--- config.mk ---
export PLATFORM = asap7
export DESIGN_NAME = mux2_stream_arb
export DESIGN_NICKNAME = d
export VERILOG_FILES = /design/src/rtl/mux2_stream_arb_pkg.sv /design/src/rtl/mux2_stream_arb_rr_arb2.sv /design/src/rtl/mux2_stream_arb.sv
export SDC_FILE = /design/constraint.sdc
export NUM_CORES = 1
export LEC_CHECK = 0
export BUFFER_PORTS_ARGS = -buffer_cell BUFx2_ASAP7_75t_R
export CAP_MARGIN = 5
export CORE_MARGIN = 0.75
export CORE_UTILIZATION = 45
export CORNER = BC
export CTS_CLUSTER_DIAMETER = 40
export DETAILED_ROUTE_END_ITERATION = 10
export PLACE_DENSITY = 0.67
export SLEW_MARGIN = 20
export SYNTH_ARGS = -nofsm -noshare
export SYNTH_HDL_FRONTEND = slang
export SYNTH_SLANG_ARGS = --single-unit
--- constraint.sdc ---
# times in ps, capacitances in fF
create_clock -name clk -period 375 [get_ports clk]
set_input_delay 56.25 -clock clk [delete_from_list [all_inputs] [get_ports clk]]
set_output_delay 56.25 -clock clk [all_outputs]
set_load 0.5 [all_outputs]
--- src/rtl/mux2_stream_arb_pkg.sv ---
// Shared definitions for the 2-to-1 stream arbiter.
// Contents: default widths, source-select codes and a one-hot grant helper.
package mux2_stream_arb_pkg;

  localparam int unsigned DATA_W_DEF = 8;
  localparam int unsigned CNT_W_DEF  = 16;

  localparam logic SEL_IN0 = 1'b0;
  localparam logic SEL_IN1 = 1'b1;

  typedef logic [1:0] grant_t;

  // One-hot grant vector for a channel index.
  function automatic grant_t sel_onehot(input logic id);
    return (id == SEL_IN1) ? 2'b10 : 2'b01;
  endfunction

endpackage

--- src/rtl/mux2_stream_arb_rr_arb2.sv ---
// rr_arb2: combinational two-requester round-robin arbiter with packet lock.
// Ports:
//   req[1:0]  request vector (bit X = channel X valid)
//   prio      channel that wins when both request
//   lock      grant held to lock_id while set
//   lock_id   channel owning the lock
//   grant     one-hot (or zero) grant vector
module rr_arb2
  import mux2_stream_arb_pkg::*;
(
  input  logic   [1:0] req,
  input  logic         prio,
  input  logic         lock,
  input  logic         lock_id,
  output grant_t       grant
);

  // Lock overrides arbitration; otherwise tie goes to prio, single request wins.
  always_comb begin
    grant = 2'b00;
    if (lock) begin
      if (req[lock_id]) grant = sel_onehot(lock_id);
    end else if (req == 2'b11) begin
      grant = sel_onehot(prio);
    end else begin
      grant = req;
    end
  end

endmodule

--- src/rtl/mux2_stream_arb.sv ---
// mux2_stream_arb: merges two valid/ready channels into one registered sink
// channel with round-robin arbitration and saturating per-channel beat counters.
// Optional feature macro: MUX2_STREAM_ARB_PKT_LOCK_EN (packets never interleave).
// Ports:
//   clk, rst_n                     clock, async active-low reset
//   in0_valid/ready/data/last      source channel 0
//   in1_valid/ready/data/last      source channel 1
//   out_valid/ready/data/last      registered sink channel
//   out_sel                        source of current out beat (0 = in0, 1 = in1)
//   cnt0, cnt1                     accepted-beat counters, saturating
module mux2_stream_arb
  import mux2_stream_arb_pkg::*;
#(
  parameter int unsigned DATA_W = DATA_W_DEF,
  parameter int unsigned CNT_W  = CNT_W_DEF
) (
  input  logic              clk,
  input  logic              rst_n,
  input  logic              in0_valid,
  output logic              in0_ready,
  input  logic [DATA_W-1:0] in0_data,
  input  logic              in0_last,
  input  logic              in1_valid,
  output logic              in1_ready,
  input  logic [DATA_W-1:0] in1_data,
  input  logic              in1_last,
  output logic              out_valid,
  input  logic              out_ready,
  output logic [DATA_W-1:0] out_data,
  output logic              out_last,
  output logic              out_sel,
  output logic [CNT_W-1:0]  cnt0,
  output logic [CNT_W-1:0]  cnt1
);

  localparam logic [CNT_W-1:0] CNT_MAX = {CNT_W{1'b1}};

  logic   space_c;
  logic   prio;
  logic   lock;
  logic   lock_id;
  grant_t grant_c;
  logic   acc0_c;
  logic   acc1_c;
  logic   acc_c;
  logic   acc_id_c;
  logic   acc_last_c;

  rr_arb2 u_arb (
    .req     ({in1_valid, in0_valid}),
    .prio    (prio),
    .lock    (lock),
    .lock_id (lock_id),
    .grant   (grant_c)
  );

  // Output stage can take a beat when empty or draining this cycle.
  assign space_c   = ~out_valid | out_ready;
  assign in0_ready = space_c & grant_c[0] & rst_n;
  assign in1_ready = space_c & grant_c[1] & rst_n;

  assign acc0_c     = in0_valid & in0_ready;
  assign acc1_c     = in1_valid & in1_ready;
  assign acc_c      = acc0_c | acc1_c;
  assign acc_id_c   = acc1_c ? SEL_IN1 : SEL_IN0;
  assign acc_last_c = acc1_c ? in1_last : in0_last;

  // Output register, counters and round-robin pointer.
  always_ff @(posedge clk or negedge rst_n) begin
    if (!rst_n) begin
      out_valid <= 1'b0;
      out_data  <= '0;
      out_last  <= 1'b0;
      out_sel   <= SEL_IN0;
      cnt0      <= '0;
      cnt1      <= '0;
      prio      <= SEL_IN0;
    end else begin
      if (acc_c) begin
        out_valid <= 1'b1;
        out_data  <= acc1_c ? in1_data : in0_data;
        out_last  <= acc_last_c;
        out_sel   <= acc_id_c;
`ifdef MUX2_STREAM_ARB_PKT_LOCK_EN
        if (acc_last_c) prio <= ~acc_id_c;
`else
        prio <= ~acc_id_c;
`endif
      end else if (out_ready) begin
        out_valid <= 1'b0;
      end
      if (acc0_c && (cnt0 != CNT_MAX)) cnt0 <= cnt0 + CNT_W'(1);
      if (acc1_c && (cnt1 != CNT_MAX)) cnt1 <= cnt1 + CNT_W'(1);
    end
  end

`ifdef MUX2_STREAM_ARB_PKT_LOCK_EN
  // Lock grant to the source of an open packet until its last beat is taken.
  always_ff @(posedge clk or negedge rst_n) begin
    if (!rst_n) begin
      lock    <= 1'b0;
      lock_id <= SEL_IN0;
    end else if (acc_c) begin
      lock    <= ~acc_last_c;
      lock_id <= acc_id_c;
    end
  end
`else
  assign lock    = 1'b0;
  assign lock_id = SEL_IN0;
`endif

endmodule

; Yosys cells after proc, flatten, opt, wreduce, memory -nomap -nowiden
; Cells that the tools add are included.
; W data, S select, Z words.
[totals]
reg_bits = 44
in_bits = 23
out_inout_bits = 45
wordCells = 32
[op_classes]
addsub = 2
eq_ne = 3
muxes = 7
n_bitwise = 10
n_reduce_logical = 3
[op_table]
columns = operator, count
row1 = $add A16 B1 Y16 const B, 2
row2 = $ne A16 B16 Y1 const B, 2
row3 = $mux W8, 1
row4 = $and A1 B1 Y1, 6
row5 = $mux W1, 4
row6 = $mux W2, 2
row7 = $eq A2 B2 Y1 const B, 1
row8 = $logic_and A1 B1 Y1, 2
row9 = $not A1 Y1, 2
row10 = $or A1 B1 Y1, 2
row11 = $reduce_bool A2 Y1, 1

; Logic depth before layout (Yosys ltp)
; Gate-level depths: netlist of run 1.
[logic_depth]
word_depth = 7
depth_mapped = 6
depth_no_buf = 6

; Cells and area by module
; From an unflattened synthesis of run 1, not the netlist that was laid out.
[hier_totals]
cells_unflattened = 255
area_unflattened_um2 = 36.013
[by_module_without_submodules]
columns = mod, n_inst, cells_each, area_per_inst_um2, seq_area_each_um2
row1 = mux2_stream_arb, 1, 249, 35.444, 16.680
row2 = rr_arb2, 1, 6, 0.569, 0.000

; Worst setup path before layout of run 1
; OpenSTA, ideal clock, no wires.
[synth_path]
path_type = reg2reg
from = reg cnt0[1]
to = reg cnt0[15]
setup_ps = 15.2
arrival_ps = 185.2
required_ps = 359.8
setup_slack_ps = 174.5
path_stages_with_launch = 6
n_path_buf = 0
synth_period_minus_slack_ps = 200.5
path_cell_list = DFFASRHQNx1 -> OR5x1 -> OR4x1 -> OR3x2 -> OR3x1 -> NAND2x1
[synth_via]
elab_chain_cells = 2
word_cells_on_any_way = 3
classes_between = add/sub (1) / eq/ne (1) / reduce/logical (1)
[synth_rtl]
columns = element, line_no
row1 = from (decl), mux2_stream_arb.sv:32  ; output logic [CNT_W-1:0] cnt0,
row2 = from (signal assigned), mux2_stream_arb.sv:92  ; if (acc0_c && (cnt0 != CNT_MAX)) cnt0 <= cnt0 + CNT_W'(1);
row3 = "parallel branches: the longest is 2 deep, another holds $add A16 B1 Y16", -
; Several ways; the timed one is not identified.
; A chain may end at the register's enable or synchronous reset.

; Final worst setup path of run 1
[layout_path]
from = reg out_valid
to = out in0_ready
[layout_via]
elab_chain_cells = 4
[layout_rtl]
columns = element, line_no
row1 = from (decl), mux2_stream_arb.sv:27  ; output logic out_valid,
row2 = from (signal assigned), mux2_stream_arb.sv:71  ; out_valid <= 1'b0;
row3 = from (signal assigned), mux2_stream_arb.sv:80  ; out_valid <= 1'b1;
row4 = from (signal assigned), mux2_stream_arb.sv:90  ; out_valid <= 1'b0;
row5 = $not A1 Y1, mux2_stream_arb.sv:58  ; assign space_c = ~out_valid | out_ready;
row6 = $or A1 B1 Y1, mux2_stream_arb.sv:58
row7 = $and A1 B1 Y1 (2 in a row), mux2_stream_arb.sv:59  ; assign in0_ready = space_c & grant_c[0] & rst_n;
row8 = to (decl), mux2_stream_arb.sv:20  ; output logic in0_ready,
; No other way between the ends.

==> flow_summary.json, run 1 <==
{
  "synth_area_sq_um": 31.5,
  "synthCells": 207,
  "die_y_um": 9.87,
  "grt_first_pass_wirelength_um": 970,
  "power_density_nw_per_um2": 13700,
  "irDropWorstVdd_mv": 2.75,
  "yosys_most_used_dff": "DFFASRHQNx1",
  "wire_per_inst_um": 1.49,
  "ios": 68,
  "rsz0062_at_grt": "false",
  "hpwl_um": 449,
  "grt_max_degree": 45,
  "start_util": 0.468,
  "yosys_warnings": 1,
  "critPathArrivalTime_ps": 197,
  "finClkSkew_ps": 3.79,
  "grt-ovfl-total": 0,
  "portBuffers": 67,
  "top_layer": "M5",
  "die_x_um": 9.87,
  "syn_area_per_cell_sq_um": 0.152,
  "rows": 30,
  "htree_levels": 2,
  "max_stage_delay_ps": 54,
  "synth_seq_cells": 44,
  "tightest_slew_ps": 108,
  "cp-end-kind": "output pin",
  "design_area_sq_um": 40.6,
  "relSlewSlack": 0.664,
  "die_area_sq_um": 97.3,
  "wl_m3_um": 275,
  "postCtsSetupBuffers": 0,
  "vias_per_cell": 5.86,
  "n_antenna_cell": 0,
  "cts_sinks": 44,
  "synthArstFlopShare": 1.00,
  "path_cells": "OAI21x1, AO211x2, INVx1, BUFx2",
  "cts_tree": "built",
  "cts_buffer_depth": 2,
  "wirelength_um": 573,
  "first_iter_violations": 29,
  "power.leakage_nw": 19.2,
  "start_kind": "flop",
  "status": "finished clean",
  "hold_slack_ps": 21.3,
  "synth_cell_types": 28,
  "nets": 346,
  "finalHoldViolations": 0,
  "post_cts_resized": 0,
  "r2r_setup_slack_ps": 156,
  "min_period_over_period": 0.675,
  "grt_pass1_vias": 2244,
  "holdCritPathClass": "primary input to flop",
  "finalSetupTns_ps": 0,
  "crit_slowest_cell": "DFFASRHQNx1",
  "fin_total_pwr_w": 0.000557,
  "fmax_mhz": 3950,
  "cap_viol_max_count": 0,
  "clk_pin_slew_ps": 27,
  "final_cell_mix": "74 x BUFx2, 49 x INVx1, 44 x DFFASRHQNx1, 44 x TIEHIx1, 14 x XNOR2x2",
  "wl_m4_um": 47,
  "mostFrequentLayoutCell": "BUFx2",
  "critPathKind": "flop to output pin",
  "place_area_sq_um": 39.9,
  "hold_buffers": 0,
  "slew_violations": 0,
  "min_period_ps": 253,
  "cts_buffers": 5,
  "ys_seq_area_frac": 0.530,
  "finalSetupViolCount": 0,
  "areaGrowthSynthToFinish_pct": 29.0,
  "wl_m2_um": 216,
  "crit_required_ps": 319,
  "drc": 0,
  "vias": 2249,
  "root_buffer": "BUFx2",
  "core-area_sq_um": 67.4,
  "place_congestion": 0.537,
  "grt_use_total": 0.0760,
  "clkLatencyLatePin_ps": 40,
  "dr.pass1.iters": 2,
  "drive_above_1_share": 0.346,
  "ant_nets": 0,
  "cp_max_fo": 12
}
-- flip-flops by register name, indices dropped and copies added (netlist names) --
register and count:
out_data 8, out_last 1, out_valid 1, cnt1 16
cnt0 16, out_sel 1, prio 1
-- layer usage --
layer,up-vias,track usage
M5,0,0.0346
M3,126,0.144
M4,50,0.0261
M6,0,0
M1,855,-
M7,-,0
M2,1218,0.170
-- stage by stage --
stage | std cells | setup WS, ps | utilization
4_1_cts | 384 | 120 | 0.603
5_1_grt | 384 | 113 | 0.603
2_1_floorplan | 250 | 175 | -
6_report | 384 | 122 | 0.603
3_3_place_gp | 376 | 142 | 0.593
3_5_place_dp | 376 | 140 | 0.593
-- path summary, 6_finish.rpt --
check                           startpoint          end  cells after the start
worst max-delay path             out_valid    in0_ready                      4
worst min-delay path             out_ready    out_valid                      2
worst max register to register     cnt0[1]     cnt0[15]                      5
worst min register to register    cnt0[15]     cnt0[15]                      1
max in group asynchronous            rst_n      cnt1[1]                      2
min in group asynchronous            rst_n  out_data[4]                      2
-- cells in the mapped netlist (all sizes together) (5+ instances only) --
master	number	area, sq um
AND2	6	0.525
AO21	12	1.05
AO22	9	1.18
DFFASRHQN	44	16.7
INV	50	2.20
NAND2	5	0.437
NOR2	5	0.437
OA21	7	0.714
OAI21	7	0.816
OR3	16	1.46
OR4	11	1.14
XNOR2	17	2.77
-- report_power, final --
group	internal (W)	switching, W
clock network	0.0000368	0.0000546
logic	0.000113	0.0000841
registers	0.000219	0.0000500
-- critical path: cells and delay by family (launching register included) --
kind | cells | cell delay (ps)
AOI/OAI and AO/OA | 2 | 48
buffers and inverters | 2 | 53
DFF | 1 | 54
-- cell families (layout without fill, tap and decap cells) --
kind of cell    after synthesis  in the layout  share of synthesized area
other cells                   1             44                    0.00139
compound gates               39             39                      0.139
buf+inv                      52            126                     0.0745
simple gates                 54             54                      0.168
xor+xnor                     17             17                     0.0880
flops                        44             44                      0.530
-- area by class of cell --
cell class | instances | area, sq um
fill | 409 | 26.7
clock buffer | 8 | 0.685
inverter | 50 | 2.20
multi-input combinational | 110 | 12.4
timing repair buffer | 68 | 4.97
tap | 60 | 1.75
tie | 44 | 1.92
sequential | 44 | 16.7
Power figures use the tool's default switching activity.
==> run 2, diff against run 1 <==
Settings changed: PLACE_DENSITY 0.67 to 0.7.
Clock period 375 ps to 230 ps, I/O delays scaled along.
==> flow_summary.json, run 2 (synthesis results as in run 1) <==
{
  "status": "finished clean",
  "cts_buffer_depth": 2,
  "power.leakage_nw": 20.0,
  "crit_required_ps": 196,
  "grt_use_total": 0.0771,
  "grt_pass1_vias": 2222,
  "fin_total_pwr_w": 0.000971,
  "r2r_setup_slack_ps": 16,
  "core-area_sq_um": 67.4,
  "n_antenna_cell": 0,
  "fmax_mhz": 4580,
  "start_util": 0.468,
  "irDropWorstVdd_mv": 5.50,
  "critPathKind": "flop to output pin",
  "cp_max_fo": 17,
  "nets": 353,
  "relSlewSlack": 0.654,
  "root_buffer": "BUFx2",
  "critPathArrivalTime_ps": 184,
  "wirelength_um": 581,
  "finalSetupViolCount": 0,
  "min_period_ps": 218,
  "holdCritPathClass": "primary input to flop",
  "final_util": 0.616,
  "cts_tree": "built",
  "hpwl_um": 456,
  "hold_slack_ps": 9.46,
  "grt_max_degree": 45,
  "min_period_over_period": 0.949,
  "mostFrequentLayoutCell": "BUFx2",
  "drive_above_1_share": 0.360,
  "die_y_um": 9.87,
  "rsz0062_at_grt": "false",
  "tightest_slew_ps": 111,
  "place_congestion": 0.529,
  "clkLatencyLatePin_ps": 41,
  "final_cell_mix": "73 x BUFx2, 49 x INVx1, 44 x DFFASRHQNx1, 44 x TIEHIx1, 14 x XNOR2x2",
  "start_kind": "flop",
  "power_density_nw_per_um2": 23400,
  "first_iter_violations": 33,
  "portBuffers": 67,
  "dr.pass1.iters": 3,
  "areaGrowthSynthToFinish_pct": 31.8,
  "grt_first_pass_wirelength_um": 971,
  "crit_slowest_cell": "DFFASRHQNx1",
  "cts_buffers": 5,
  "finClkSkew_ps": 4.53,
  "die_area_sq_um": 97.3,
  "grt-ovfl-total": 0,
  "cp-end-kind": "output pin",
  "slew_violations": 0,
  "rows": 30,
  "biggestRegsByFlops": "cnt0 x16, cnt1 x16, out_data x8",
  "drc": 0,
  "cap_viol_max_count": 0,
  "dp_slack_ps": 14.2,
  "wire_per_inst_um": 1.49,
  "vias": 2263,
  "finalHoldViolations": 0,
  "htree_levels": 2,
  "finalSetupTns_ps": 0,
  "ios": 68,
  "cts_sinks": 44,
  "path_cells": "OAI21x1, OR3x1, INVx3, BUFx2",
  "die_x_um": 9.87,
  "clk_pin_slew_ps": 31,
  "vias_per_cell": 5.79,
  "ant_nets": 0,
  "max_stage_delay_ps": 54,
  "final.setup.worst_slack_ps": 11.7
}
## run 2: layer usage
layer,vias up,GRT usage,routed length [um]
M5,0,0.0324,35
M1,869,-,-
M7,-,0,0
M6,0,0,0
M4,52,0.0285,58
M3,145,0.153,290
M2,1197,0.164,198
## run 2: final cells by class
cell class	instances	area, sq um
Fill cell	387	25.9
Clock buffer	7	0.831
Tap cell	60	1.75
Multi-Input combinational cell	110	12.4
Clock inverter	1	0.102
Sequential cell	44	16.7
Timing Repair Buffer	75	5.57
Inverter	50	2.22
Tie cell	44	1.92
## run 2: what timing repair did
item                                   in CTS  in global routing
setup endpoints to repair                   1                  1
resized for setup                           0                  1
endpoints found under the hold margin       1                  0
gates cloned                                0                  0
pin swaps                                   1                  0
setup buffers                               1                  0
hold buffers                                1                  0
## run 2: stage by stage
step                cell area [sq um]  cells
floorplan                        33.4    250
global placement                 40.4    381
detailed placement               40.4    381
CTS                              41.5    391
global route                     41.5    391
finish                           41.5    391
## run 2: worst paths after layout
| path | startpoint | to | cells past startpoint |
|---|---|---|---|
| worst min-delay path | out_ready | out_valid | 3 |
| worst max register to register | out_valid | cnt1[14] | 6 |
| worst max-delay path | out_valid | in1_ready | 4 |
| min in group asynchronous | rst_n | cnt0[15] | 2 |
| worst min register to register | cnt0[15] | cnt0[15] | 1 |
| max in group asynchronous | rst_n | cnt0[2] | 2 |
## run 2: power by group
group	leakage, nW	switching, W	internal, W
clock network	0.756	0.0000981	0.0000926
registers	5.12	0.0000647	0.000357
logic	14.1	0.000158	0.000200
total	20.0	0.000321	0.000650
## run 2: critical path, delay by kind of cell, from the launching register on
kind | cells | cell delay (ps)
AO/OA/AOI/OAI | 1 | 11
buffers and inverters | 2 | 40
AND/OR/NAND/NOR | 1 | 35
flip-flops | 1 | 54
==> run 3, diff against run 2 <==
Settings changed: CELL_PAD_IN_SITES_DETAIL_PLACEMENT from default to 1, CELL_PAD_IN_SITES_GLOBAL_PLACEMENT from default to 1, CORE_UTILIZATION 45 to 38, PLACE_DENSITY 0.7 to 0.74.
==> flow_summary.json, run 3 (synthesis results as in run 1) <==
{
  "power_density_nw_per_um2": 22700,
  "mostFrequentLayoutCell": "BUFx2",
  "crit_family": "flip-flops",
  "ant_nets": 0,
  "cts_sinks": 44,
  "htree_levels": 2,
  "start_util": 0.390,
  "rsz0062_at_grt": "false",
  "crit_required_ps": 196,
  "first_iter_violations": 10,
  "dr.pass1.iters": 3,
  "wirelength_um": 637,
  "clk_pin_slew_ps": 28,
  "drc": 0,
  "crit_slowest_cell": "DFFASRHQNx1",
  "grt_use_total": 0.0725,
  "cp_max_fo": 11,
  "holdCritPathClass": "primary input to flop",
  "portBuffers": 67,
  "grt_pass1_vias": 2340,
  "slew_violations": 0,
  "irDropWorstVdd_mv": 4.06,
  "min_period_ps": 214,
  "finClkSkew_ps": 3.74,
  "cap_viol_max_count": 0,
  "biggestRegsByFlops": "cnt0 x16, cnt1 x16, out_data x8",
  "critPathArrivalTime_ps": 179,
  "finalSetupViolCount": 0,
  "cts_tree": "built",
  "relSlewSlack": 0.694,
  "n_antenna_cell": 0,
  "cts_buffer_depth": 2,
  "place_congestion": 0.514,
  "tightest_slew_ps": 97.9,
  "wire_per_inst_um": 1.60,
  "final_cell_mix": "73 x BUFx2, 49 x INVx1, 44 x DFFASRHQNx1, 44 x TIEHIx1, 14 x XNOR2x2",
  "areaGrowthSynthToFinish_pct": 32.1,
  "final_util": 0.515,
  "max_stage_delay_ps": 54,
  "critPathKind": "flop to output pin",
  "die_y_um": 10.6,
  "die_x_um": 10.6,
  "vias": 2263,
  "die_area_sq_um": 112,
  "status": "finished clean",
  "finalHoldViolations": 0,
  "grt_first_pass_wirelength_um": 1040,
  "path_cells": "OAI21x1, AO211x2, INVx1, BUFx3, BUFx2",
  "grt_max_degree": 45,
  "start_kind": "flop",
  "hpwl_um": 498,
  "cts_buffers": 5,
  "path_buf_inv": 3,
  "cp-end-kind": "output pin",
  "post_cts_resized": 0,
  "grt-ovfl-total": 0,
  "fmax_mhz": 4670,
  "min_period_over_period": 0.930,
  "clkLatencyLatePin_ps": 41,
  "nets": 354,
  "vias_per_cell": 5.69,
  "power.leakage_nw": 19.9,
  "root_buffer": "BUFx2",
  "fin_total_pwr_w": 0.000946,
  "drive_above_1_share": 0.361,
  "finalSetupTns_ps": 0,
  "rows": 33,
  "ios": 68,
  "core-area_sq_um": 80.8
}
-- run 3: cell count changes in the layout (fill, tap and decap cells not counted) --
| cell | before | now |
|---|---|---|
| BUFx12 | 2 | 0 |
| BUFx8 | 0 | 2 |
| BUFx3 | 7 | 8 |
| INVx2 | 0 | 1 |
| INVx5 | 1 | 0 |
-- run 3: area by class of cell --
cell class              instances  area, sq um
inverters                      50         2.20
repair buffers                 76         5.66
flip-flops and latches         44         16.7
clock buffers                   7        0.714
tie cells                      44         1.92
multi-input cells             110         12.4
fillers                       590         39.2
well taps                      66         1.92
clock inverters                 1       0.0729
-- run 3: final timing paths --
kind / from / to / slack (ps) / cells after the start
max: out_valid / in0_ready / 16 / 5
max reg2reg: cnt0[3] / cnt0[15] / 22 / 5
min reg2reg: cnt0[15] / cnt0[15] / 40 / 1
min in group asynchronous: rst_n / cnt0[14] / 19 / 2
min: out_ready / out_valid / 12 / 3
max in group asynchronous: rst_n / cnt1[9] / 186 / 2
-- run 3: per-stage QoR --
step | area, sq um | setup slack, ps | hold WS (ps) | std cells
floorplan | 33.4 | 29.5 | 17.6 | 250
global placement | 40.6 | 28.1 | 39.5 | 388
detailed placement | 40.6 | 25.5 | 40.1 | 388
CTS | 41.6 | 14.9 | 10.1 | 398
global route | 41.6 | 7.75 | 8.16 | 398
finish | 41.6 | 16.1 | 12.4 | 398
-- run 3: report_power, final --
| group | switching, W | total (W) | leakage (nW) | internal (W) |
|---|---|---|---|---|
| Sequential | 0.0000637 | 0.000421 | 5.12 | 0.000357 |
| Clock | 0.0000937 | 0.000165 | 0.571 | 0.0000711 |
| Combinational | 0.000160 | 0.000360 | 14.2 | 0.000201 |
| Total | 0.000317 | 0.000946 | 19.9 | 0.000629 |
-- run 3: what timing repair did --
action | 4_1_cts | 5_1_grt
endpoints found under the hold margin | 1 | 0
setup buffers | 1 | 0
endpoints found under the setup margin | 1 | 0
hold buffers | 1 | 0
-- run 3: worst reg2reg max path: stages, from the launching register on --
cell and delay [ps]:
DFFASRHQNx1 55, OR5x1 42, OR4x1 35, OR3x2 32, OR3x1 23, NAND2x1 8
-- run 3: layer usage --
metal  up-vias  GRT usage  routed length [um]
M7           -          0                   0
M6           0          0                   0
M5           0     0.0310                  40
M4          41     0.0301                  53
M3         106      0.149                 313
M2        1244      0.146                 228
M1         872          -                   -
